## src/rtl/fir_channel_scheduler.sv

```systemverilog
// -----------------------------------------------------------------------------
// fir_channel_scheduler
//
// Purpose: drives the 13-band FIR equalizer datapath over its simple bus. It
// takes left/right codec samples in round-robin order, writes one sample at a
// time into the FIR (which starts a convolution), waits a short guard time,
// polls the FIR status word until the done bit is set (or a poll budget runs
// out) and presents the 16-bit result with its channel tag. Tap-count
// configuration requests are queued and written to the FIR between
// convolutions, ahead of any waiting sample.
//
// Ports:
//   S_AXI_ACLK, S_AXI_ARESET   clock, asynchronous active-high reset
//   cfg_load, cfg_numTaps      request to write a new tap count (pulse + value)
//   inL_*/inR_*                left/right sample inputs (valid/ready/data)
//   out_*                      result output (valid/ready/chan/data/err)
//   err_sticky                 set on poll timeout or a zero tap count
//   busy                       scheduler is not idle
//   fir_wr/fir_wrAddr/fir_wrData, fir_rd/fir_rdData   FIR simple-bus master
//   dbg_state                  current FSM state encoding
//
// Handshakes: a transfer happens on a rising clock edge where valid and ready
// are both 1. A producer keeps valid and data stable until that edge; ready
// may change combinationally and never depends on a transfer in flight. On
// the output side out_valid and its payload stay constant until out_ready.
// -----------------------------------------------------------------------------
module fir_channel_scheduler #(
  parameter int ADDR_W     = 6,
  parameter int DATA_W     = 32,
  parameter int A_NUM_TAPS = 0,
  parameter int A_IN_L     = 2,
  parameter int A_IN_R     = 3,
  parameter int POLL_GUARD = 2,
  parameter int TIMEOUT    = 1024
) (
  input  logic              S_AXI_ACLK,
  input  logic              S_AXI_ARESET,
  input  logic              cfg_load,
  input  logic [15:0]       cfg_numTaps,
  input  logic              inL_valid,
  input  logic [15:0]       inL_data,
  output logic              inL_ready,
  input  logic              inR_valid,
  input  logic [15:0]       inR_data,
  output logic              inR_ready,
  output logic              out_valid,
  input  logic              out_ready,
  output logic              out_chan,
  output logic [15:0]       out_data,
  output logic              out_err,
  output logic              err_sticky,
  output logic              busy,
  output logic              fir_wr,
  output logic [ADDR_W-1:0] fir_wrAddr,
  output logic [DATA_W-1:0] fir_wrData,
  output logic              fir_rd,
  input  logic [DATA_W-1:0] fir_rdData,
  output logic [2:0]        dbg_state
);

  typedef enum logic [2:0] {
    S_IDLE  = 3'd0,
    S_CFG   = 3'd1,
    S_ISSUE = 3'd2,
    S_GUARD = 3'd3,
    S_POLL  = 3'd4,
    S_OUT   = 3'd5
  } state_t;

  state_t              state_q;
  logic                rr_q;           // channel preferred when both are valid (0=left)
  logic                cfg_pending_q;
  logic                chan_q;
  logic [15:0]         gcnt_q;
  logic [15:0]         tcnt_q;
  logic                out_valid_q;
  logic                out_chan_q;
  logic [15:0]         out_data_q;
  logic                out_err_q;
  logic                err_sticky_q;
  logic                fir_wr_q;
  logic [ADDR_W-1:0]   fir_wrAddr_q;
  logic [DATA_W-1:0]   fir_wrData_q;
  logic                fir_rd_q;

  logic grant_r;
  logic can_accept;
  logic take;

  // Right wins when it is the only valid channel, or when both are valid and
  // the round-robin pointer says it is right's turn.
  always_comb begin
    grant_r    = inR_valid && (!inL_valid || rr_q);
    // Reset is included so the ready outputs read 0 the moment reset rises.
    can_accept = (state_q == S_IDLE) && !cfg_pending_q && !out_valid_q && !S_AXI_ARESET;
    inL_ready  = can_accept && inL_valid && !grant_r;
    inR_ready  = can_accept && grant_r;
    take       = (inL_valid && inL_ready) || (inR_valid && inR_ready);
  end

  always_ff @(posedge S_AXI_ACLK or posedge S_AXI_ARESET) begin
    if (S_AXI_ARESET) begin
      state_q       <= S_IDLE;
      rr_q          <= 1'b0;
      cfg_pending_q <= 1'b0;
      chan_q        <= 1'b0;
      gcnt_q        <= 16'd0;
      tcnt_q        <= 16'd0;
      out_valid_q   <= 1'b0;
      out_chan_q    <= 1'b0;
      out_data_q    <= 16'd0;
      out_err_q     <= 1'b0;
      err_sticky_q  <= 1'b0;
      fir_wr_q      <= 1'b0;
      fir_wrAddr_q  <= '0;
      fir_wrData_q  <= '0;
      fir_rd_q      <= 1'b0;
    end else begin
      case (state_q)
        S_IDLE: begin
          if (cfg_pending_q) begin
            // A zero tap count is never written to the FIR; it only flags an error.
            cfg_pending_q <= 1'b0;
            fir_wr_q      <= (cfg_numTaps != 16'd0);
            fir_wrAddr_q  <= ADDR_W'(A_NUM_TAPS);
            fir_wrData_q  <= DATA_W'(cfg_numTaps);
            if (cfg_numTaps == 16'd0) err_sticky_q <= 1'b1;
            state_q       <= S_CFG;
          end else if (take) begin
            chan_q       <= grant_r;
            fir_wr_q     <= 1'b1;
            fir_wrAddr_q <= grant_r ? ADDR_W'(A_IN_R) : ADDR_W'(A_IN_L);
            fir_wrData_q <= grant_r ? DATA_W'(inR_data) : DATA_W'(inL_data);
            state_q      <= S_ISSUE;
          end
        end
        S_CFG: begin
          fir_wr_q <= 1'b0;
          state_q  <= S_IDLE;
        end
        S_ISSUE: begin
          fir_wr_q <= 1'b0;
          gcnt_q   <= 16'd0;
          state_q  <= S_GUARD;
        end
        S_GUARD: begin
          if (gcnt_q == 16'(POLL_GUARD - 1)) begin
            fir_rd_q <= 1'b1;
            tcnt_q   <= 16'd0;
            state_q  <= S_POLL;
          end else begin
            gcnt_q <= gcnt_q + 16'd1;
          end
        end
        S_POLL: begin
          // fir_rd is high for every cycle spent here; the status word is
          // sampled in the same cycle as the strobe.
          if (fir_rdData[31]) begin
            fir_rd_q    <= 1'b0;
            out_valid_q <= 1'b1;
            out_chan_q  <= chan_q;
            out_data_q  <= fir_rdData[15:0];
            out_err_q   <= 1'b0;
            state_q     <= S_OUT;
          end else if (tcnt_q == 16'(TIMEOUT - 1)) begin
            fir_rd_q     <= 1'b0;
            out_valid_q  <= 1'b1;
            out_chan_q   <= chan_q;
            out_data_q   <= 16'd0;
            out_err_q    <= 1'b1;
            err_sticky_q <= 1'b1;
            state_q      <= S_OUT;
          end else begin
            tcnt_q <= tcnt_q + 16'd1;
          end
        end
        S_OUT: begin
          if (out_ready) begin
            out_valid_q <= 1'b0;
            rr_q        <= ~chan_q;
            state_q     <= S_IDLE;
          end
        end
        default: begin
          fir_wr_q <= 1'b0;
          fir_rd_q <= 1'b0;
          state_q  <= S_IDLE;
        end
      endcase
      // Placed last so a request arriving in the same cycle that the previous
      // one is taken is not lost.
      if (cfg_load) cfg_pending_q <= 1'b1;
    end
  end

  assign out_valid  = out_valid_q;
  assign out_chan   = out_chan_q;
  assign out_data   = out_data_q;
  assign out_err    = out_err_q;
  assign err_sticky = err_sticky_q;
  assign busy       = (state_q != S_IDLE);
  assign fir_wr     = fir_wr_q;
  assign fir_wrAddr = fir_wrAddr_q;
  assign fir_wrData = fir_wrData_q;
  assign fir_rd     = fir_rd_q;
  assign dbg_state  = state_q;

endmodule

```

## config.mk

```make
export PLATFORM = asap7
export DESIGN_NAME = fir_channel_scheduler
export DESIGN_NICKNAME = d
export VERILOG_FILES = /design/src/rtl/fir_channel_scheduler.sv
export SDC_FILE = /design/constraint.sdc
export NUM_CORES = 1
export LEC_CHECK = 0
export BUFFER_PORTS_ARGS = -buffer_cell BUFx2_ASAP7_75t_R
export CAP_MARGIN = 25
export CORE_MARGIN = 3
export CORE_UTILIZATION = 32
export CORNER = BC
export DETAILED_ROUTE_END_ITERATION = 10
export HOLD_SLACK_MARGIN = 15.0
export PLACE_DENSITY = 0.52
export SYNTH_ARGS = -nofsm -noshare
export SYNTH_HDL_FRONTEND = slang
export SYNTH_SLANG_ARGS = --single-unit
```

## constraint.sdc

```tcl
# times in ps, capacitances in fF
create_clock -name S_AXI_ACLK -period 435 [get_ports S_AXI_ACLK]
set_input_delay 21.75 -clock S_AXI_ACLK [delete_from_list [all_inputs] [get_ports S_AXI_ACLK]]
set_output_delay 21.75 -clock S_AXI_ACLK [all_outputs]
set_load 0.5 [all_outputs]
```

==> run_results.csv <==
group,metric,value,unit
run_status,outcome,"completed",
setup_path,critPathSlowestCell,"NAND2x1_ASAP7_75t_R",
logic_synthesis,simple_logic_cell_fraction_of_the_synthesized_area,17.8,%
logic_synthesis,post_synth_num_cell_types,35,
logic_synthesis,synth-main-ff-cell,"DFFASRHQNx1_ASAP7_75t_R",
min_path,count_of_cells_along_the_worst_hold_path,5,
clock_network,clk_pin_slew_worst_paths,19,ps
logic_synthesis,combinational_family_with_the_most_area_after_synthesis,"compound AO/OA/AOI/OAI gates",
place,place.port_buffers,116,
cells_and_area,layoutNonFillerInstCount,894,
sta,rsz0062_at_grt,"no",
setup_path,r2r-start,"tcnt_q[0]",
logic_synthesis,yosysSeqAreaShare,43.0,%
pwr,power_total,1270,uW
route,drc,0,
sta,final-hold-violation-count,0,
clock_network,cts_setup_buffers,0,
pwr,p_per_area,13800,nW/um^2
place,dp.cells,758,
sta,fmax,3.22,GHz
route,dr.pass1.iters,4,
sta,finalSetupTns,0,ps
logic_synthesis,syn_area_per_cell,0.142,sq um
sta,finClkSkew,4.45,ps
floorplan,die_w,20.7,um
logic_synthesis,synthArstFlopShare,100,%
clock_network,insertion_delay,49,ps
cells_and_area,drive_above_1_share,40.7,%
min_path,min-delay-start,"cfg_load",
cells_and_area,postLayoutCellArea,91.9,sq um
logic_synthesis,ys_ff_latch,78,
clock_network,clk_path_buf_depth,2,
setup_path,r2r_setup_slack,138,ps
floorplan,design.die.area,427,sq um
setup_path,reg2regPathDepth,5,
sta,period_needed,311,ps
job,drv.max_cap_violation_count,0,
clock_network,cts.root.buffer_cell,"BUFx4_ASAP7_75t_R",
logic_synthesis,synth_fa_ha_area_share,0,%
place,gp_congestion,0.549,
setup_path,worst-path-buf-inv,2,
place,place.detailed.hpwl,1.42,mm
cells_and_area,final_antenna_diode_count,0,
setup_path,crit_path_start,"rr_q",
global_routing,grt.total_usage,5.23,%
floorplan,die-height,20.7,um
clock_network,cts_buffers,9,
floorplan,io_pins,152,
setup_path,endpoint_kind,"primary output",
logic_synthesis,synth_top_area_share,43.0,%
route,dr.first_iter.drc_count,101,
route,route.detailed.wl_per_inst,2.10,um
floorplan,floorplan.initialDensity,32.9,%
setup_path,crit_path_max_fo,18,
logic_synthesis,synth_area_leaders,"DFFASRHQNx1_ASAP7_75t_R (43%), AO21x1_ASAP7_75t_R (5.0%), AOI211x1_ASAP7_75t_R (4.8%)",
sta,final_worst_path_cycle_share,71.5,%
cells_and_area,finish.net_count,869,
logic_synthesis,ys.warnings.count,1,
sta,number_of_pins_exceeding_their_max_slew_limit_in_the_final_report,0,
logic_synthesis,syn_area,68.8,sq um
min_path,hold_path_class,"in2reg",
route,ant_nets,0,
global_routing,grt_overflow_total,0,
route,route.detailed.vias_per_inst,6.34,
clock_network,numClockSinks,78,
clock_network,cts-htree-levels,3,
clock_network,cts_repair_resize_count,0,
setup_path,slowest_delay,71,ps
sta,worst_slew_margin_rel,54.7,%
logic_synthesis,synth_xor_xnor_area_share,0,%
pwr,cellLeakagePower,0.0421,uW
setup_path,worst-setup-path-type,"reg2out",
floorplan,placeable_core_area,209,sq um
route,routed-via-count,5670,
setup_path,critical_path.reg2reg.endpoint,"tcnt_q[1]",
floorplan,core.rowCount,53,
sta,final-setup-viol-count,0,
setup_path,cp_data_required_time,413,ps
min_path,whs_endpoint,"cfg_pending_q",
global_routing,grt_pass1_vias,5409,
route,postRouteWirelength,1.87,mm
setup_path,timing.critical_path.mode_cell,"NAND2x1_ASAP7_75t_R",
setup_path,cp_top_family,"simple AND/OR/NAND/NOR gates",
setup_path,critPathLaunchType,"flop",
logic_synthesis,synth_compound_area_share,29.4,%
setup_path,timing.critical_path.arrival,289,ps
pwr,ir_worst_vdd,2.95,mV
global_routing,largest_net_degree_at_the_start_of_global_routing,43,
sta,tightest_slew,145,ps
logic_synthesis,syn-instance-count,483,
place,placedInstanceArea,81.4,sq um
global_routing,grt_pass1_wl,2.87,mm
clock_network,clock_tree_from_tritoncts,"built",
cells_and_area,area_growth,33.5,%
setup_path,worstPathCellList,"NAND2x1, NAND2x1, OR4x1, INVx1, BUFx2",
logic_synthesis,post-synth-top-area-cell,"DFFASRHQNx1_ASAP7_75t_R",
## registers in the layout, summed over array words and instances (netlist names)
name           cells
fir_wrData        16
gcnt_q            16
out_data          16
tcnt_q            16
dbg_state          3
fir_wrAddr         2
cfg_pending_q      1
chan_q             1
err_sticky         1
fir_rd             1
fir_wr             1
out_chan           1
out_err            1
out_valid          1
rr_q               1
## worst reg2reg max path, stage delays in order, from the launching register on
cell and delay, ps:
DFFASRHQNx1_ASAP7_75t_R 55, OR3x1_ASAP7_75t_R 42, OR5x1_ASAP7_75t_R 66, OAI21x1_ASAP7_75t_R 20, AO221x1_ASAP7_75t_R 60, OA31x2_ASAP7_75t_R 39
## placed cells by master (no fill, tap or decap), types with 3 or more instances in the layout
cell type                  n
OR4x1_ASAP7_75t_R         11
OA31x2_ASAP7_75t_R        12
AOI21x1_ASAP7_75t_R       23
NOR2x1_ASAP7_75t_R        21
TIEHIx1_ASAP7_75t_R       78
DFFASRHQNx1_ASAP7_75t_R   78
AO32x1_ASAP7_75t_R        19
INVx1_ASAP7_75t_R         61
BUFx3_ASAP7_75t_R          3
AOI211x1_ASAP7_75t_R      19
AND3x1_ASAP7_75t_R        23
BUFx4_ASAP7_75t_R          9
TIELOx1_ASAP7_75t_R       20
AND4x1_ASAP7_75t_R        10
NAND2x1_ASAP7_75t_R        8
OAI21x1_ASAP7_75t_R       26
AO21x1_ASAP7_75t_R        39
AND2x2_ASAP7_75t_R        17
AND5x1_ASAP7_75t_R         4
OR2x2_ASAP7_75t_R         10
OA211x2_ASAP7_75t_R        6
OR3x1_ASAP7_75t_R         22
BUFx2_ASAP7_75t_R        237
OA21x2_ASAP7_75t_R        12
## stage by stage
stage,utilization (%),hold WS (ps),worst slack [ps]
finish,43.9,19.2,124
global route,43.9,16.9,111
CTS,43.9,16.8,118
detailed placement,38.9,35.3,146
global placement,38.6,35.4,146
floorplan,-,23.1,84.7
## power by group
part	leakage (uW)	total, uW	internal [uW]	switching, uW
Clock	0.00135	184	83.7	100
Combinational	0.0323	690	362	328
Sequential	0.00850	397	345	52.2
Total	0.0421	1270	791	480
## worst max path at each step
stage	end	cells past startpoint
CTS	inR_ready	5
global route	inR_ready	5
floorplan	fir_wrData[10]	6
global placement	tcnt_q[8]	5
finish	inR_ready	5
detailed placement	tcnt_q[9]	5
## cell type report
type                    count  area (sq um)
clock buffers              12          1.40
clock inverters             4         0.335
repair buffers            241          17.9
well taps                 106          3.09
tie cells                  98          4.29
fillers                  1139           118
inverters                  63          2.78
flip-flops and latches     78          29.6
multi-input cells         292          32.5
## synthesized netlist by cell type, types with 2 or more instances
library cell             number
AND2x2_ASAP7_75t_R           17
AND3x1_ASAP7_75t_R           23
AND4x1_ASAP7_75t_R           10
AND5x1_ASAP7_75t_R            4
AO21x1_ASAP7_75t_R           39
AO31x2_ASAP7_75t_R            2
AO32x1_ASAP7_75t_R           19
AOI211x1_ASAP7_75t_R         19
AOI21x1_ASAP7_75t_R          23
BUFx2_ASAP7_75t_R            43
BUFx6f_ASAP7_75t_R            2
DFFASRHQNx1_ASAP7_75t_R      78
INVx1_ASAP7_75t_R            62
NAND2x1_ASAP7_75t_R           8
NOR2x1_ASAP7_75t_R           21
OA211x2_ASAP7_75t_R           6
OA21x2_ASAP7_75t_R           12
OA31x2_ASAP7_75t_R           12
OAI21x1_ASAP7_75t_R          26
OR2x2_ASAP7_75t_R            10
OR3x1_ASAP7_75t_R            22
OR4x1_ASAP7_75t_R            11
OR5x1_ASAP7_75t_R             2
## repair_timing
item,CTS,global route
endpoints found under the hold margin,74,0
hold buffers,120,0
endpoints found under the setup margin,0,0
## cells by family after synthesis
kind of cell           after synthesis
other                                2
flip-flops                          78
AO/OA/AOI/OAI                      161
buffers and inverters              111
AND/OR/NAND/NOR                    131
## routing by layer
layer	global-route usage, %	wire length, um
M6	0	0
M2	9.71	614
M3	9.69	845
M4	3.90	272
M5	2.57	139
M7	0	0
No activity file was read; power rests on OpenSTA's default activity.
